Note: the PDK is modified. The flow below ran on IHP SG13G2 with a modified .lib file, in which the cells' delays, pin capacitances and power were randomly rescaled. The results are therefore not those of the original IHP SG13G2. The other PDK files (.lef, .gds, wire RC) are unchanged.

[config.mk]
export PLATFORM = ihp-sg13g2
export DESIGN_NAME = four_12_12_st1_bias_ctrl
export DESIGN_NICKNAME = d
export VERILOG_FILES = /design/src/rtl/four_12_12_st1_bias_ctrl.sv
export SDC_FILE = /design/constraint.sdc
export NUM_CORES = 1
export LEC_CHECK = 0
export ABC_AREA = 1
export BUFFER_PORTS_ARGS = -buffer_cell sg13g2_buf_2
export CAP_MARGIN = 20
export CORE_MARGIN = 35
export CORE_UTILIZATION = 42
export DETAILED_ROUTE_END_ITERATION = 7
export GPL_TIMING_DRIVEN = 0
export HOLD_SLACK_MARGIN = 0.1
export LIB_FILES = /design/modified/sg13g2_stdcell_typ_1p20V_25C.lib
export PLACE_DENSITY_LB_ADDON = 0.12
export SETUP_SLACK_MARGIN = 0.02
export SYNTH_ARGS = -nofsm -noshare
export SYNTH_HDL_FRONTEND = slang
export SYNTH_SLANG_ARGS = --single-unit
[constraint.sdc]
create_clock -name clk -period 1.09 [get_ports clk]
set_clock_uncertainty 0.1 [all_clocks]
set_input_delay 0.0545 -clock clk [delete_from_list [all_inputs] [get_ports clk]]
set_output_delay 0.0545 -clock clk [all_outputs]
set_load 0.02 [all_outputs]
[src/rtl/four_12_12_st1_bias_ctrl.sv]
// Bias-word controller: streams bias words into memory (LOAD) and plays them out to the neuron stage (READ).
// Define FOUR_12_12_BIAS_UPDATE_EN to compile in the read-modify-write UPDATE command.
module four_12_12_st1_bias_ctrl #(
  parameter int unsigned WIDTH = 32,
  parameter int unsigned DEPTH = 4,
  localparam int unsigned IW = (DEPTH > 1) ? $clog2(DEPTH) : 1
) (
  input  logic             clk,
  input  logic             reset,
  input  logic             cmd_valid,
  output logic             cmd_ready,
  input  logic [1:0]       cmd_op,
  input  logic             load_valid,
  output logic             load_ready,
  input  logic [WIDTH-1:0] load_data,
  output logic             mem_rd_en,
  output logic [IW-1:0]    mem_rd_addr,
  input  logic [WIDTH-1:0] mem_rd_data,
  output logic             mem_wr_en,
  output logic [IW-1:0]    mem_wr_addr,
  output logic [WIDTH-1:0] mem_wr_data,
  output logic             out_valid,
  input  logic             out_ready,
  output logic [WIDTH-1:0] out_data,
  output logic [IW-1:0]    out_idx,
  output logic             out_last,
  output logic             busy
);

  localparam logic [1:0]    OP_LOAD   = 2'd0;
  localparam logic [1:0]    OP_READ   = 2'd1;
  localparam logic [IW-1:0] IDX_LAST  = IW'(DEPTH - 1);

`ifdef FOUR_12_12_BIAS_UPDATE_EN
  localparam logic [1:0] OP_UPDATE = 2'd2;
  typedef enum logic [2:0] {
    S_IDLE, S_LOAD, S_RD_ISSUE, S_RD_WAIT, S_UPD_RD, S_UPD_WR
  } state_t;
  logic [WIDTH-1:0] delta;
`else
  typedef enum logic [2:0] {
    S_IDLE, S_LOAD, S_RD_ISSUE, S_RD_WAIT
  } state_t;
`endif

  state_t        state, state_nxt;
  logic [IW-1:0] idx, idx_nxt, idx_inc;
  logic          cmd_fire, load_fire, out_fire, idx_last;

  assign cmd_fire  = cmd_valid & cmd_ready;
  assign load_fire = load_valid & load_ready;
  assign out_fire  = out_valid & out_ready;
  assign idx_last  = (idx == IDX_LAST);
  assign idx_inc   = IW'(idx + IW'(1));

  // Next state and entry index
  always_comb begin
    state_nxt = state;
    idx_nxt   = idx;
    case (state)
      S_IDLE: begin
        if (cmd_fire) begin
          idx_nxt = '0;
          case (cmd_op)
            OP_LOAD:   state_nxt = S_LOAD;
            OP_READ:   state_nxt = S_RD_ISSUE;
`ifdef FOUR_12_12_BIAS_UPDATE_EN
            OP_UPDATE: state_nxt = S_UPD_RD;
`endif
            default:   state_nxt = S_IDLE;
          endcase
        end
      end
      S_LOAD: begin
        if (load_fire) begin
          idx_nxt = idx_last ? '0 : idx_inc;
          if (idx_last) state_nxt = S_IDLE;
        end
      end
      S_RD_ISSUE: state_nxt = S_RD_WAIT;
      S_RD_WAIT: begin
        if (out_fire) begin
          idx_nxt   = out_last ? '0 : idx_inc;
          state_nxt = out_last ? S_IDLE : S_RD_ISSUE;
        end
      end
`ifdef FOUR_12_12_BIAS_UPDATE_EN
      S_UPD_RD: if (load_fire) state_nxt = S_UPD_WR;
      S_UPD_WR: begin
        idx_nxt   = idx_last ? '0 : idx_inc;
        state_nxt = idx_last ? S_IDLE : S_UPD_RD;
      end
`endif
      default: begin
        state_nxt = S_IDLE;
        idx_nxt   = '0;
      end
    endcase
  end

  // Memory port: gated by reset so an abandoned operation issues nothing in the reset cycle
  always_comb begin
    mem_rd_addr = idx;
    mem_wr_addr = idx;
    mem_rd_en   = reset & (state == S_RD_ISSUE);
    mem_wr_en   = reset & (state == S_LOAD) & load_fire;
    mem_wr_data = load_data;
`ifdef FOUR_12_12_BIAS_UPDATE_EN
    if (state == S_UPD_RD) mem_rd_en = reset & load_fire;
    if (state == S_UPD_WR) begin
      mem_wr_en   = reset;
      mem_wr_data = mem_rd_data + delta;
    end
`endif
  end

  // State, handshakes and output capture
  always_ff @(posedge clk) begin
    if (!reset) begin
      state      <= S_IDLE;
      idx        <= '0;
      cmd_ready  <= 1'b0;
      load_ready <= 1'b0;
      busy       <= 1'b0;
      out_valid  <= 1'b0;
      out_data   <= '0;
      out_idx    <= '0;
      out_last   <= 1'b0;
`ifdef FOUR_12_12_BIAS_UPDATE_EN
      delta      <= '0;
`endif
    end else begin
      state     <= state_nxt;
      idx       <= idx_nxt;
      cmd_ready <= (state_nxt == S_IDLE);
      busy      <= (state_nxt != S_IDLE);
`ifdef FOUR_12_12_BIAS_UPDATE_EN
      load_ready <= (state_nxt == S_LOAD) || (state_nxt == S_UPD_RD);
      if ((state == S_UPD_RD) && load_fire) delta <= load_data;
`else
      load_ready <= (state_nxt == S_LOAD);
`endif
      // read data arrives in the first RD_WAIT cycle; capture once and hold under backpressure
      if (out_fire) begin
        out_valid <= 1'b0;
      end else if ((state == S_RD_WAIT) && !out_valid) begin
        out_valid <= 1'b1;
        out_data  <= mem_rd_data;
        out_idx   <= idx;
        out_last  <= idx_last;
      end
    end
  end

endmodule

[ihp-sg13g2_excerpts/config.mk]
# Some lines of ihp-sg13g2/config.mk
# The design's config.mk overrides what is set with ?=.
export DONT_USE_CELLS += \
sg13g2_lgcp_1 \
sg13g2_sighold \
sg13g2_slgcp_1 \
sg13g2_dfrbp_2
export MIN_ROUTING_LAYER    ?= Metal2
export MAX_ROUTING_LAYER    ?= Metal5
[ihp-sg13g2_excerpts/tech.lef]
# Some lines of ihp-sg13g2/lef/sg13g2_tech.lef
LAYER Metal1
  TYPE ROUTING ;
  DIRECTION HORIZONTAL ;
  PITCH 0.42 ;
  WIDTH 0.16 ;
END Metal1
LAYER Metal2
  TYPE ROUTING ;
  DIRECTION VERTICAL ;
  PITCH 0.48 ;
  WIDTH 0.20 ;
END Metal2
LAYER Metal3
  TYPE ROUTING ;
  DIRECTION HORIZONTAL ;
  PITCH 0.42 ;
  WIDTH 0.20 ;
END Metal3
LAYER Metal4
  TYPE ROUTING ;
  DIRECTION VERTICAL ;
  PITCH 0.48 ;
  WIDTH 0.20 ;
END Metal4
LAYER Metal5
  TYPE ROUTING ;
  DIRECTION HORIZONTAL ;
  PITCH 0.42 ;
  WIDTH 0.20 ;
END Metal5
# Some lines of ihp-sg13g2/lef/sg13g2_stdcell.lef
SITE CoreSite
  CLASS CORE ;
  SIZE 0.48 BY 3.78 ;
END CoreSite
[ihp-sg13g2_excerpts/setRC.tcl]
# Some lines of ihp-sg13g2/setRC.tcl
# Resistance in kohm and capacitance in pF, per um of wire. Final timing uses extracted values instead.
set_layer_rc -layer Metal2 -resistance 2.53519E-03 -capacitance 1.69121E-04
set_layer_rc -layer Metal3 -resistance 1.54329E-03 -capacitance 1.82832E-04
set_layer_rc -layer Metal4 -resistance 6.31424E-04 -capacitance 1.66454E-04
set_layer_rc -layer Metal5 -resistance 6.84051E-04 -capacitance 8.57431E-05
set_wire_rc -signal -resistance 2.07259E-03 -capacitance 1.73072E-04
set_wire_rc -clock -resistance 2.48603E-03 -capacitance 1.44812E-04
[ihp-sg13g2_excerpts/modified/cells.lib]
/* modified .lib (not the original values) */
/* Excerpt of the modified library that the flow read. It holds, for a selection of cell families,
   the type with the most total area after synthesis of run 1. It also covers part of the worst
   setup path after synthesis of run 1. Some of that path's arcs have their delay table, with only
   the index points near the path's slews and loads. The other tables are samples, cut to their
   first index points. Everything else is left out. */
/* /design/modified/sg13g2_stdcell_typ_1p20V_25C.lib (modified) */
library (sg13g2_stdcell_typ_1p20V_25C) {
  delay_model : table_lookup;
  capacitive_load_unit (1,pf);
  leakage_power_unit : "1pW";
  time_unit : "1ns";
  voltage_unit : "1V";
  nom_voltage : 1.2;
  power_lut_template (POWER_7x7ds1) {
    variable_1 : input_transition_time;
    variable_2 : total_output_net_capacitance;
  }
  lu_table_template (TIMING_DELAY_7x7ds1) {
    variable_1 : input_net_transition;
    variable_2 : total_output_net_capacitance;
  }
  power_lut_template (passive_POWER_7x1ds1) {
    variable_1 : input_transition_time;
  }
  cell (sg13g2_a21oi_1) {
    area : 9.072;
    cell_leakage_power : 62.9624;
    pin (Y) {
      direction : "output";
      function : "!((A1*A2)+B1)";
      timing () {
        related_pin : "A1";
        timing_sense : negative_unate;
        timing_type : combinational;
        cell_rise (TIMING_DELAY_7x7ds1) {
          index_1 ("0.0186, 0.0966, 0.174");
          index_2 ("0.001, 0.0234, 0.039");
          values ( \
            "0.064267, 0.244823, 0.368168", \
            "0.0995275, 0.289292, 0.413218", \
            "0.118829, 0.326679, 0.452182" \
          );
        }
      }
    }
    pin (A1) {
      direction : "input";
      capacitance : 0.00201933;
    }
    pin (A2) {
      direction : "input";
      capacitance : 0.00204316;
    }
    pin (B1) {
      direction : "input";
      capacitance : 0.00192845;
    }
  }
  cell (sg13g2_buf_16) {
    area : 45.36;
    cell_leakage_power : 1177.58;
    pin (X) {
      direction : "output";
      function : "A";
      timing () {
        related_pin : "A";
        timing_sense : positive_unate;
        timing_type : combinational;
        cell_rise (TIMING_DELAY_7x7ds1) {
          index_1 ("0.0186, 0.0966");
          index_2 ("0.001, 0.3744");
          values ( \
            "0.0962677, 0.2235", \
            "0.161009, 0.290295" \
          );
        }
        cell_fall (TIMING_DELAY_7x7ds1) {
          index_1 ("0.0186, 0.0966");
          index_2 ("0.001, 0.3744");
          values ( \
            "0.108571, 0.222843", \
            "0.17227, 0.288767" \
          );
        }
      }
      internal_power () {
        related_pin : "A";
        rise_power (POWER_7x7ds1) {
          index_1 ("0.0186, 0.0966");
          index_2 ("0.001, 0.3744");
          values ( \
            "0.132578, 0.147537", \
            "0.130493, 0.140876" \
          );
        }
      }
    }
    pin (A) {
      direction : "input";
      capacitance : 0.0122759;
    }
  }
  cell (sg13g2_dfrbpq_1) {
    area : 48.9888;
    cell_leakage_power : 510.516;
    pin (Q) {
      direction : "output";
      function : "IQ";
      timing () {
        related_pin : "CLK";
        timing_sense : non_unate;
        timing_type : rising_edge;
        cell_rise (TIMING_DELAY_7x7ds1) {
          index_1 ("0.0186, 0.0966, 0.174");
          index_2 ("0.001, 0.0234");
          values ( \
            "0.192264, 0.272514", \
            "0.238476, 0.319433", \
            "0.270049, 0.350857" \
          );
        }
      }
    }
    pin (CLK) {
      direction : "input";
      capacitance : 0.00229883;
      internal_power () {
        rise_power (passive_POWER_7x1ds1) {
          index_1 ("0.0186, 0.0966");
          values ( \
            "0.013919, 0.0134322" \
          );
        }
      }
    }
    pin (D) {
      direction : "input";
      capacitance : 0.00117828;
    }
    pin (RESET_B) {
      direction : "input";
      capacitance : 0.00422193;
    }
    ff (IQ,IQN) {
      clear : "RESET_B'";
      clocked_on : "CLK";
      next_state : "D";
    }
  }
  cell (sg13g2_inv_16) {
    area : 34.4736;
    cell_leakage_power : 735.511;
    pin (Y) {
      direction : "output";
      function : "!(A)";
      timing () {
        related_pin : "A";
        timing_sense : negative_unate;
        timing_type : combinational;
        cell_fall (TIMING_DELAY_7x7ds1) {
          index_1 ("0.0186, 0.0966");
          index_2 ("0.001, 0.3744, 0.624");
          values ( \
            "0.0334751, 0.134232, 0.195826", \
            "0.0613048, 0.214474, 0.281681" \
          );
        }
      }
    }
    pin (A) {
      direction : "input";
      capacitance : 0.0304784;
    }
  }
  cell (sg13g2_nand2_1) {
    area : 7.2576;
    cell_leakage_power : 69.0588;
    pin (Y) {
      direction : "output";
      function : "!(A*B)";
    }
    pin (A) {
      direction : "input";
      capacitance : 0.00236646;
    }
    pin (B) {
      direction : "input";
      capacitance : 0.00244206;
    }
  }
  cell (sg13g2_nand2_2) {
    area : 10.8864;
    pin (Y) {
      direction : "output";
      function : "!(A*B)";
      timing () {
        related_pin : "A";
        timing_sense : negative_unate;
        timing_type : combinational;
        cell_fall (TIMING_DELAY_7x7ds1) {
          index_1 ("0.0186, 0.0966, 0.174");
          index_2 ("0.001, 0.0468");
          values ( \
            "0.0316453, 0.146475", \
            "0.0554772, 0.193669", \
            "0.0689237, 0.234661" \
          );
        }
      }
    }
    pin (A) {
      direction : "input";
      capacitance : 0.00458513;
    }
    pin (B) {
      direction : "input";
      capacitance : 0.00468477;
    }
  }
  cell (sg13g2_nor2_2) {
    area : 10.8864;
    pin (Y) {
      direction : "output";
      function : "!(A+B)";
      timing () {
        related_pin : "B";
        timing_sense : negative_unate;
        timing_type : combinational;
        cell_rise (TIMING_DELAY_7x7ds1) {
          index_1 ("0.0186, 0.0966");
          index_2 ("0.001, 0.0234, 0.039");
          values ( \
            "0.034167, 0.109249, 0.159473", \
            "0.0567434, 0.146566, 0.197918" \
          );
        }
      }
    }
    pin (A) {
      direction : "input";
      capacitance : 0.00481676;
    }
    pin (B) {
      direction : "input";
      capacitance : 0.00465159;
    }
  }
  cell (sg13g2_nor3_2) {
    area : 16.3296;
    cell_leakage_power : 103.998;
    pin (Y) {
      direction : "output";
      function : "!(A+B+C)";
      timing () {
        related_pin : "C";
        timing_sense : negative_unate;
        timing_type : combinational;
        cell_fall (TIMING_DELAY_7x7ds1) {
          index_1 ("0.0186, 0.0966, 0.174");
          index_2 ("0.001, 0.0468");
          values ( \
            "0.0241074, 0.0825427", \
            "0.0477296, 0.133607", \
            "0.0598297, 0.171817" \
          );
        }
      }
      internal_power () {
        related_pin : "C";
        rise_power (POWER_7x7ds1) {
          index_1 ("0.0186, 0.0966, 0.174");
          index_2 ("0.001, 0.0468, 0.078");
          values ( \
            "0.00878911, 0.0099662, 0.00993196", \
            "0.00852045, 0.00928442, 0.00935123", \
            "0.00892881, 0.00900468, 0.00954781" \
          );
        }
      }
    }
    pin (A) {
      direction : "input";
      capacitance : 0.00478054;
    }
    pin (B) {
      direction : "input";
      capacitance : 0.00477399;
    }
    pin (C) {
      direction : "input";
      capacitance : 0.00462464;
    }
  }
  cell (sg13g2_o21ai_1) {
    area : 9.072;
    cell_leakage_power : 112.71;
    pin (Y) {
      direction : "output";
      function : "!((A1+A2)*B1)";
      timing () {
        related_pin : "A1";
        timing_sense : negative_unate;
        timing_type : combinational;
        cell_rise (TIMING_DELAY_7x7ds1) {
          index_1 ("0.0186, 0.0966");
          index_2 ("0.001, 0.0234, 0.039");
          values ( \
            "0.104941, 0.351094, 0.519645", \
            "0.149697, 0.40197, 0.570965" \
          );
        }
      }
    }
    pin (A1) {
      direction : "input";
      capacitance : 0.00306811;
    }
    pin (A2) {
      direction : "input";
      capacitance : 0.00303995;
    }
    pin (B1) {
      direction : "input";
      capacitance : 0.00292076;
    }
  }
  cell (sg13g2_tiehi) {
    area : 7.2576;
    cell_leakage_power : 65.034;
    pin (L_HI) {
      direction : "output";
      function : "1";
    }
  }
}
(results with the modified .lib)
-- Cells and area after synthesis of run 1, for the excerpt's cell types
- cells by type (cell type ; number ; area of all instances (um^2)):
    dfrbpq_1 ; 43 ; 2106.5
    nor3_2 ; 30 ; 489.9
    nor2_2 ; 31 ; 337.5
    buf_16 ; 6 ; 272.2
    nand2_1 ; 19 ; 137.9
    inv_16 ; 1 ; 34.5
    a21oi_1 ; 2 ; 18.1
    nand2_2 ; 1 ; 10.9
    o21ai_1 ; 1 ; 9.1
    tiehi ; 1 ; 7.3
    types not in the excerpt (10) ; 113 ; 865.5
    total ; 248 ; 4289.2

-- Cell delays on the worst setup path before layout of run 1
No wires, ideal clock.
- path type: register -> register
- launch clock arrival: 0.0000 ns
- arcs (cell type ; pins ; edges ; slew at the input (ns) ; fanout ; load capacitance (pF) ; cell delay (ns) ; arrival at the output (ns)):
    dfrbpq_1 ; CLK->Q ; rise->rise ; 0.0000 ; 7 ; 0.0193 ; 0.2465 ; 0.2465
    nand2_2 ; A->Y ; rise->fall ; 0.1073 ; 2 ; 0.0069 ; 0.0756 ; 0.3221
    nor2_2 ; B->Y ; fall->rise ; 0.0553 ; 1 ; 0.0125 ; 0.0868 ; 0.4090
    buf_16 ; A->X ; rise->rise ; 0.0858 ; 10 ; 0.0779 ; 0.1786 ; 0.5876
    inv_16 ; A->Y ; rise->fall ; 0.0617 ; 7 ; 0.0457 ; 0.0644 ; 0.6520
    buf_16 ; A->X ; fall->fall ; 0.0415 ; 10 ; 0.0453 ; 0.1409 ; 0.7929
    nor2_2 ; B->Y ; fall->rise ; 0.0433 ; 1 ; 0.0048 ; 0.0547 ; 0.8476
    nor3_2 ; C->Y ; rise->fall ; 0.0465 ; 1 ; 0.0012 ; 0.0328 ; 0.8804
- arrival: 0.8804 ns
- data required time: 0.8310 ns
- path slack: -0.0494 ns

(results with the modified .lib)
==> results of run 1 <==
-- cell usage in the layout (no fill, tap or decap), types with 5 or more instances in the layout --
| cell | count |
|---|---|
| buf_1 | 45 |
| buf_16 | 18 |
| buf_2 | 79 |
| buf_4 | 14 |
| buf_8 | 47 |
| dfrbpq_1 | 18 |
| dfrbpq_2 | 25 |
| dlygate4sd3_1 | 34 |
| nand2_1 | 10 |
| nand2_2 | 10 |
| nor2_1 | 36 |
| nor2_2 | 48 |
| nor2b_1 | 5 |
| nor3_2 | 35 |
| tiehi | 43 |
-- worst min path at each step --
stage / start / endpoint / cells after the start
3_3_place_gp: mem_rd_data[17] / out_data[17] / 3
2_1_floorplan: reset / mem_rd_addr[0] / 2
5_1_grt: reset / mem_rd_addr[0] / 3
3_5_place_dp: mem_rd_data[16] / out_data[16] / 3
6_report: reset / mem_rd_addr[0] / 3
4_1_cts: reset / mem_rd_addr[0] / 3
-- metal layers --
metal   track usage, %  vias up  wire [um]
Metal2            14.1     1046       7630
Metal5               0        -          0
Metal4          0.0304        0        218
Metal1               -     1211          -
Metal3            10.6       35       6930
-- layout make-up --
class / instances / area, um^2
inverters: 7 / 72.6
multi-input cells: 152 / 1680
fillers: 325 / 1580
plain buffers: 43 / 543
flip-flops and latches: 43 / 2150
clock buffers: 14 / 203
repair buffers: 180 / 2980
tie cells: 43 / 312
-- critical path: cells and delay by family, from the launching register on --
family	cells	cell delay [ps]
buffers and inverters	4	540
and+or+nand+nor	4	280
DFF	1	270
-- repair_timing --
item                                    CTS  global route
setup buffers                            11             9
endpoints found under the setup margin   46            85
cloned                                    0             0
pin swaps                                 7            11
hold endpoints to repair                 41             9
gates resized for setup                  45           122
-- kinds of logic (layout without fill, tap and decap cells) --
family | Yosys count | after routing | share of synthesized area [%]
and+or+nand+nor | 149 | 149 | 35.0
DFF | 43 | 43 | 49.1
buffers and inverters | 52 | 244 | 15.1
other | 1 | 43 | 0.169
AOI/OAI and AO/OA | 3 | 3 | 0.635
-- sequential cells by signal (all words and copies together) (netlist names) --
name         flops
state            2
cmd_ready        1
busy             1
out_valid        1
load_ready       1
out_last         1
out_data        32
mem_rd_addr      2
out_idx          2
-- where the power goes --
group / internal (mW) / switching (mW)
clock network: 0.839 / 0.344
registers: 3.19 / 0.123
logic: 2.41 / 0.956
==> out/qor.yml, run 1 <==
outcome: "finished with violations"
violations: "hold timing, setup timing"
tightest_slew_ps: 435
post_layout_nonfiller_instances: 482
tritoncts: "built"
cts.sinks: 43
yosys_warnings: 1
grt_pass1_vias: 2357
cts-buffers-inserted: 9
fin_util_pct: 83.4
dp_cells: 416
max_stage_delay_ps: 270
fmax_ghz: 0.731
clockBufferDepth: 2
avgRoutedWirePerCell_um: 30.7
antenna_found_initial: 0
end_kind: "register"
crit_path_end: "out_data[1]"
rsz0062_at_grt: "true"
design_area_um2: 7940
r2r_slack_ps: -280
dieArea_um2: 29300
setup_slack_ps: -277
drt-vias-per-instance: 4.76
p_total_mw: 7.86
syn_to_final_growth_pct: 85.2
path_cells: "nand2_2 > nor2_2 > buf_16 > inv_16 > buf_16 > buf_16 > nor2_2 > nor3_2"
whs_ps: -200
synthFlopType: "dfrbpq_1"
r2r.worst_path.cells: 8
ant_nets: 0
synth.area.top_cells: "dfrbpq_1 (49%), nor3_2 (11%), nor2_1 (9.0%), nor2_2 (7.9%), buf_16 (6.3%)"
synth_top_cell_by_area: "dfrbpq_1"
grt_overflow: 0
critical_path_class: "register to register"
cp_data_arrival_time_ps: 1520
cp-startpoint: "state[1]"
path_max_fanout: 8
io_buffers: 115
ys_seq_elements: 43
nets: 550
die_w_um: 171
syn_inst: 248
dr.first_iter.drc_count: 103
crit_top_cell: "buf_16"
dp_slack_ps: -1080
hpwl_um: 10800
synth_cell_types: 20
syn_avg_cell_area_um2: 17.3
finalSetupViolCount: 47
start_util_pct: 45.0
layout-drive-gt1-share_pct: 58.7
slowest_stage: "dfrbpq_2"
yosysMostFrequentCell: "nor2_1"
path_clk_slew_ps: 80
cap_viol_max_count: 0
placed_area_um2: 5730
grt_pass1_wl_um: 18500
synth_area_um2: 4290
slew_headroom_pct: 82.7
r2r_start: "state[1]"
fp.dieH_um: 171
coreArea_um2: 9530
clk_latency_ps: 410
r2r_end: "out_data[1]"
fanout_violations: 0
crit_required_ps: 1240
totalWireLength_um: 14800
cp-start-kind: "register"
drc: 0
maxSlewViolCount: 0
synth.top_cell.area_share_pct: 49.1
num_antenna_cells: 0
drt_pass1_iterations: 4
row_count: 25
fin_setup_tns_ps: -9320
hold_path_class: "input pin to register"
post-route-min-period_ps: 1370
io_pins: 148
cellPowerDensity_nw_per_um2: 990
ys_top_cells_by_count: "nor2_1 (53), dfrbpq_1 (43), buf_1 (34)"
yosysSeqAreaShare_pct: 49.1
hold_viol: 6
period_share_pct: 125
dr_total_vias: 2292
hold_buffers: 34
grtUsageTotal_pct: 6.11
gp_congestion: 0.626
power.leakage_nw: 188
grt_max_degree: 9
tap_cells: 0
htreeDepth: 3
ir_drop_v: 0.0154
clockRootBuffer: "buf_4"
No activity file was read; power rests on OpenSTA's default activity.
==> run 2: changes to the inputs <==
--- a/config.mk
+++ b/config.mk
@@ -6,11 +6,11 @@
 export NUM_CORES = 1
 export LEC_CHECK = 0
 export ABC_AREA = 1
-export BUFFER_PORTS_ARGS = -buffer_cell sg13g2_buf_2
 export CAP_MARGIN = 20
 export CORE_MARGIN = 35
-export CORE_UTILIZATION = 42
+export CORE_UTILIZATION = 45
 export DETAILED_ROUTE_END_ITERATION = 7
+export DONT_BUFFER_PORTS = 1
 export GPL_TIMING_DRIVEN = 0
 export HOLD_SLACK_MARGIN = 0.1
 export LIB_FILES = /design/modified/sg13g2_stdcell_typ_1p20V_25C.lib
(results with the modified .lib)
==> run 2 against run 1 <==
The flow still finishes with violations (hold timing, setup timing). Worst setup slack barely moved. First-iteration DRC count fell by 16%. Critical path type unchanged. Clock power barely moved. Critical endpoint is now out_data[8]. Routed wire length fell by 17%. Sequential power rose by 5%. Final area fell by 24%.
==> out/qor.yml, run 2 (same netlist as run 1, synthesis figures left out) <==
hold_path_class: "input pin to register"  # unchanged
setup_slack_ps: -277  # about the same
p_total_mw: 6.57  # was 7.86 mW
dieArea_um2: 28100  # was 29300 um^2
cp-start-kind: "register"  # unchanged
period_share_pct: 125  # about the same
cellPowerDensity_nw_per_um2: 1080  # was 990 nW/um^2
post-route-min-period_ps: 1370  # about the same
totalWireLength_um: 12300  # was 14800 um
coreArea_um2: 9210  # was 9530 um^2
r2r_slack_ps: -280  # about the same
cts-buffers-inserted: 9  # unchanged
avgRoutedWirePerCell_um: 33.7  # was 30.7 um
gp_congestion: 0.626  # about the same
cts.sinks: 43  # unchanged
internal_power_mw: 5.33  # was 6.44 mW
outcome: "finished with violations"  # unchanged
r2r.worst_path.cells: 7  # was 8
layout-drive-gt1-share_pct: 38.9  # was 58.7%
drt_pass1_iterations: 4  # unchanged
tap_cells: 0  # unchanged
grtUsageTotal_pct: 5.69  # was 6.11%
hpwl_um: 10100  # was 10800 um
grt_max_degree: 9  # unchanged
p_clk_share_pct: 17.7  # was 15.1%
critical_path_class: "register to register"  # unchanged
nets: 433  # was 550
placed_area_um2: 4680  # was 5730 um^2
combPwrFrac_pct: 29.6  # was 42.8%
end_kind: "register"  # unchanged
maxSlewViolCount: 0  # unchanged
fp.dieH_um: 168  # was 171 um
power.leakage_nw: 251  # was 188 nW
rsz0062_at_grt: "true"  # unchanged
cp_data_arrival_time_ps: 1520  # about the same
io_buffers: 0  # was 115
syn_to_final_growth_pct: 41.3  # was 85.2%
die_w_um: 168  # was 171 um
whs_ps: -368  # was -200 ps
fmax_ghz: 0.731  # about the same
tritoncts: "built"  # unchanged
ir_drop_v: 0.00947  # was 0.0154 V
design_area_um2: 6060  # was 7940 um^2
drt-vias-per-instance: 4.93  # was 4.76
crit_required_ps: 1240  # about the same
io_pins: 148  # unchanged
power.switching_mw: 1.24  # was 1.42 mW
tightest_slew_ps: 462  # was 435 ps
path_clk_slew_ps: 80  # about the same
grt_overflow: 0  # unchanged
num_antenna_cells: 0  # unchanged
dr_total_vias: 1799  # was 2292
final_cell_mix: "nor2_2 (44), buf_1 (44), tiehi (43)"  # was buf_2 (79), nor2_2 (48), buf_8 (47)
cap_viol_max_count: 0  # unchanged
start_util_pct: 46.6  # was 45.0%
ant_nets: 0  # unchanged
hold_viol: 9  # was 6
largest_reg_flops: 32  # unchanged
drc: 0  # unchanged
antenna_found_initial: 0  # unchanged
violations: "hold timing, setup timing"  # unchanged
crit_path_end: "out_data[8]"  # was out_data[1]
r2r_start: "out_valid"  # was state[1]
post_layout_nonfiller_instances: 365  # was 482
cp-startpoint: "out_valid"  # was state[1]
r2r_end: "out_data[8]"  # was out_data[1]
grt_pass1_vias: 1923  # was 2357
path_max_fanout: 8  # unchanged
clockRootBuffer: "buf_4"  # unchanged
grt_pass1_wl_um: 16600  # was 18500 um
top_register: "out_data"  # unchanged
row_count: 25  # unchanged
clockBufferDepth: 2  # unchanged
pwr-share-seq_pct: 52.7  # was 42.1%
htreeDepth: 3  # unchanged
dr.first_iter.drc_count: 87  # was 103
clk_latency_ps: 410  # about the same
slew_headroom_pct: 81.6  # was 82.7%
dp_slack_ps: -1160  # was -1080 ps
finalSetupViolCount: 45  # was 47
swShare_pct: 18.9  # was 18.1%
dp_cells: 301  # was 416
fanout_violations: 0  # unchanged
==> run 2: cell count changes in the layout (fill, tap and decap cells not counted), moves of 4 or more <==
cell      delta
nor2_1       +4
nand2_2      +4
nand2_1      -4
buf_2       -73
buf_16       -6
buf_8       -39
nor2_2       -4
dfrbpq_2    -19
dfrbpq_1    +19
==> run 2: area by class of cell <==
type                    instances  area [um^2]
plain buffers                  44          566
clock buffers                  14          203
fillers                       460         3150
inverters                       7         74.4
multi-input cells             152         1660
flip-flops and latches         43         2120
tie cells                      43          312
repair buffers                 62         1130
==> run 2: worst min-delay path by stage <==
stage / cells past startpoint / startpoint / slack (ps) / to
detailed placement: 2 / reset / 60 / mem_rd_addr[0]
global placement: 2 / reset / 60 / mem_rd_addr[0]
global route: 2 / reset / -430 / mem_rd_addr[0]
CTS: 2 / reset / -380 / mem_rd_addr[0]
finish: 2 / reset / -370 / mem_rd_addr[0]
floorplan: 2 / reset / 50 / mem_rd_addr[0]
==> run 2: worst max-delay path, stage by stage (launching register included) <==
cell	delay (ps)
dfrbpq_2	310
nor2_2	150
buf_16	200
inv_16	60
buf_16	130
buf_16	140
nor2_2	80
nor3_2	40
==> run 2: repair_timing <==
action                     CTS  global route
hold endpoints to repair    41            12
setup endpoints to repair   47            47
gates cloned                 0             0
hold buffers                35             1
setup buffers               10             6
gates resized for setup     47            32
pin swaps                    4            10
==> run 2: per-stage QoR <==
step	util [%]	TNS [ps]
2_1_floorplan	-	-305
3_3_place_gp	50.0	-3280
3_5_place_dp	50.9	-36230
4_1_cts	63.9	-13020
5_1_grt	65.8	-13690
6_report	65.8	-9940
==> run 2: power by group through the flow <==
stage	Clock (mW)	Sequential, mW	Combinational, mW
CTS	1.20	3.48	1.69
global route	1.26	3.50	2.07
global placement	0	3.54	1.11
finish	1.16	3.47	1.94
detailed placement	0	3.54	1.18
floorplan	0	3.45	0.988
==> run 2: metal layers <==
layer / global-route usage, % / routed length [um]
Metal2: 13.2 / 6180
Metal4: 0 / 36
Metal5: 0 / 0
Metal3: 9.89 / 6090
==> run 3: changes to the inputs <==
--- a/config.mk
+++ b/config.mk
@@ -12,7 +12,7 @@
 export DETAILED_ROUTE_END_ITERATION = 7
 export DONT_BUFFER_PORTS = 1
 export GPL_TIMING_DRIVEN = 0
-export HOLD_SLACK_MARGIN = 0.1
+export HOLD_SLACK_MARGIN = 0.06
 export LIB_FILES = /design/modified/sg13g2_stdcell_typ_1p20V_25C.lib
 export PLACE_DENSITY_LB_ADDON = 0.12
 export SETUP_SLACK_MARGIN = 0.02
(results with the modified .lib)
==> run 3 against run 2 <==
Largest power group unchanged. Cell count is the same. Critical path type unchanged. The run still ends with hold timing, setup timing unresolved. Final area is the same. Via count unchanged. Clock power about the same. First-iteration DRC count shrank 1.1%. Non-clock buffer count unchanged. Power barely moved. Die area stayed put. Routed wire length is essentially flat. Critical path depth stayed put. Sequential power barely moved.
==> out/qor.yml, run 3 (same netlist as run 1, synthesis figures left out) <==
outcome: "finished with violations"  # unchanged
violations: "hold timing, setup timing"  # unchanged
tightest_slew_ps: 465  # was 462 ps
power.switching_mw: 1.24  # about the same
hpwl_um: 10100  # unchanged
ir_drop_v: 0.00947  # about the same
totalWireLength_um: 12300  # about the same
fp.dieH_um: 168  # unchanged
avgRoutedWirePerCell_um: 33.7  # about the same
holdCritStartpoint: "reset"  # unchanged
fillers: 460  # unchanged
cap_viol_max_count: 0  # unchanged
layout-drive-gt1-share_pct: 38.9  # unchanged
gp_congestion: 0.626  # unchanged
internal_power_mw: 5.33  # about the same
clockBufferDepth: 2  # unchanged
hold_path_class: "input pin to register"  # unchanged
post-route-min-period_ps: 1370  # about the same
swShare_pct: 18.9  # about the same
fmax_ghz: 0.731  # about the same
multiInputGateArea_um2: 1660  # unchanged
syn_to_final_growth_pct: 41.3  # unchanged
cellPowerDensity_nw_per_um2: 1080  # about the same
drc: 0  # unchanged
end_kind: "register"  # unchanged
path_max_fanout: 8  # unchanged
io_buffers: 0  # unchanged
pwr-share-seq_pct: 52.7  # about the same
num_antenna_cells: 0  # unchanged
nets: 433  # unchanged
hold_viol: 9  # unchanged
clk_latency_ps: 410  # about the same
start_util_pct: 46.6  # unchanged
cts-buffers-inserted: 9  # unchanged
crit_required_ps: 1240  # about the same
p_clk_share_pct: 17.7  # about the same
cp-startpoint: "out_valid"  # unchanged
cp-start-kind: "register"  # unchanged
rsz0062_at_grt: "true"  # unchanged
row_count: 25  # unchanged
die_w_um: 168  # unchanged
ant_nets: 0  # unchanged
drt_pass1_iterations: 4  # unchanged
largest_reg_flops: 32  # unchanged
coreArea_um2: 9210  # unchanged
r2r_start: "out_valid"  # unchanged
wl_metal4_um: 34  # was 36 um
fanout_violations: 0  # unchanged
dieArea_um2: 28100  # unchanged
period_share_pct: 125  # about the same
dr_total_vias: 1799  # unchanged
tap_cells: 0  # unchanged
whs_ps: -368  # about the same
fin_setup_tns_ps: -9950  # was -9940 ps
io_pins: 148  # unchanged
grt_overflow: 0  # unchanged
finalSetupViolCount: 45  # unchanged
path_clk_slew_ps: 80  # about the same
tritoncts: "built"  # unchanged
cp_data_arrival_time_ps: 1520  # about the same
power.leakage_nw: 251  # unchanged
fin_util_pct: 65.8  # unchanged
wl_metal3_um: 6090  # about the same
critical_path_class: "register to register"  # unchanged
grt_pass1_wl_um: 16600  # unchanged
grtUsageTotal_pct: 5.69  # unchanged
combPwrFrac_pct: 29.6  # about the same
seqCellArea_um2: 2120  # unchanged
slew_headroom_pct: 81.4  # was 81.6%
grt_pass1_vias: 1921  # was 1923
maxSlewViolCount: 0  # unchanged
clockRootBuffer: "buf_4"  # unchanged
drt-vias-per-instance: 4.93  # unchanged
setup_slack_ps: -278  # was -277 ps
htreeDepth: 3  # unchanged
dr.first_iter.drc_count: 86  # was 87
grt_max_degree: 9  # unchanged
antenna_found_initial: 0  # unchanged
top_register: "out_data"  # unchanged
final_cell_mix: "nor2_2 (44), buf_1 (44), tiehi (43)"  # unchanged
wl_metal2_um: 6180  # about the same
cts.sinks: 43  # unchanged
## run 3: cell counts in the layout (fill, tap and decap cells not counted)
No cell type changed its count.
## run 3: cell type report
class | count | share of cell area, %
Tie cell | 43 | 5.15
Inverter | 7 | 1.23
Sequential cell | 43 | 34.9
Timing Repair Buffer | 62 | 18.6
Buffer | 44 | 9.34
Clock buffer | 14 | 3.35
Multi-Input combinational cell | 152 | 27.4
## run 3: critical path, stage by stage, from the launching register on
cell	delay [ps]
dfrbpq_2	310
nor2_2	150
buf_16	200
inv_16	60
buf_16	130
buf_16	140
nor2_2	80
nor3_2	40
## run 3: final timing paths
check	to	slack (ps)	cells after the start
worst min-delay path	mem_rd_addr[0]	-370	2
worst max-delay path	out_data[8]	-280	7
worst min register to register	out_idx[1]	380	2
worst max register to register	out_data[8]	-280	7
## run 3: repair_timing
action / 4_1_cts / 5_1_grt
hold buffers: 35 / 1
pin swaps: 4 / 10
setup buffers: 10 / 6
hold endpoints to repair: 41 / 10
resized for setup: 47 / 32
setup endpoints to repair: 47 / 47
## run 3: power by group through the flow
stage | registers [mW] | logic (mW) | clock network [mW]
CTS | 3.48 | 1.69 | 1.20
detailed placement | 3.54 | 1.18 | 0
floorplan | 3.45 | 0.988 | 0
finish | 3.47 | 1.94 | 1.17
global placement | 3.54 | 1.11 | 0
global route | 3.50 | 2.07 | 1.26
## run 3: stage by stage
step / setup WS [ps] / cell area [um^2] / power, mW / std cells
after floorplan: -11.9 / 4600 / 4.44 / 290
after global placement: -104 / 4600 / 4.65 / 290
after detailed placement: -1160 / 4680 / 4.72 / 301
after CTS: -344 / 5880 / 6.37 / 360
after global routing: -362 / 6060 / 6.82 / 365
final: -278 / 6060 / 6.57 / 365
## run 3: routing by layer
layer   part of all wire (%)  global-route usage, %
Metal2                    50                   13.2
Metal3                    49                   9.89
Metal4                  0.28                      0
Metal5                     0                      0
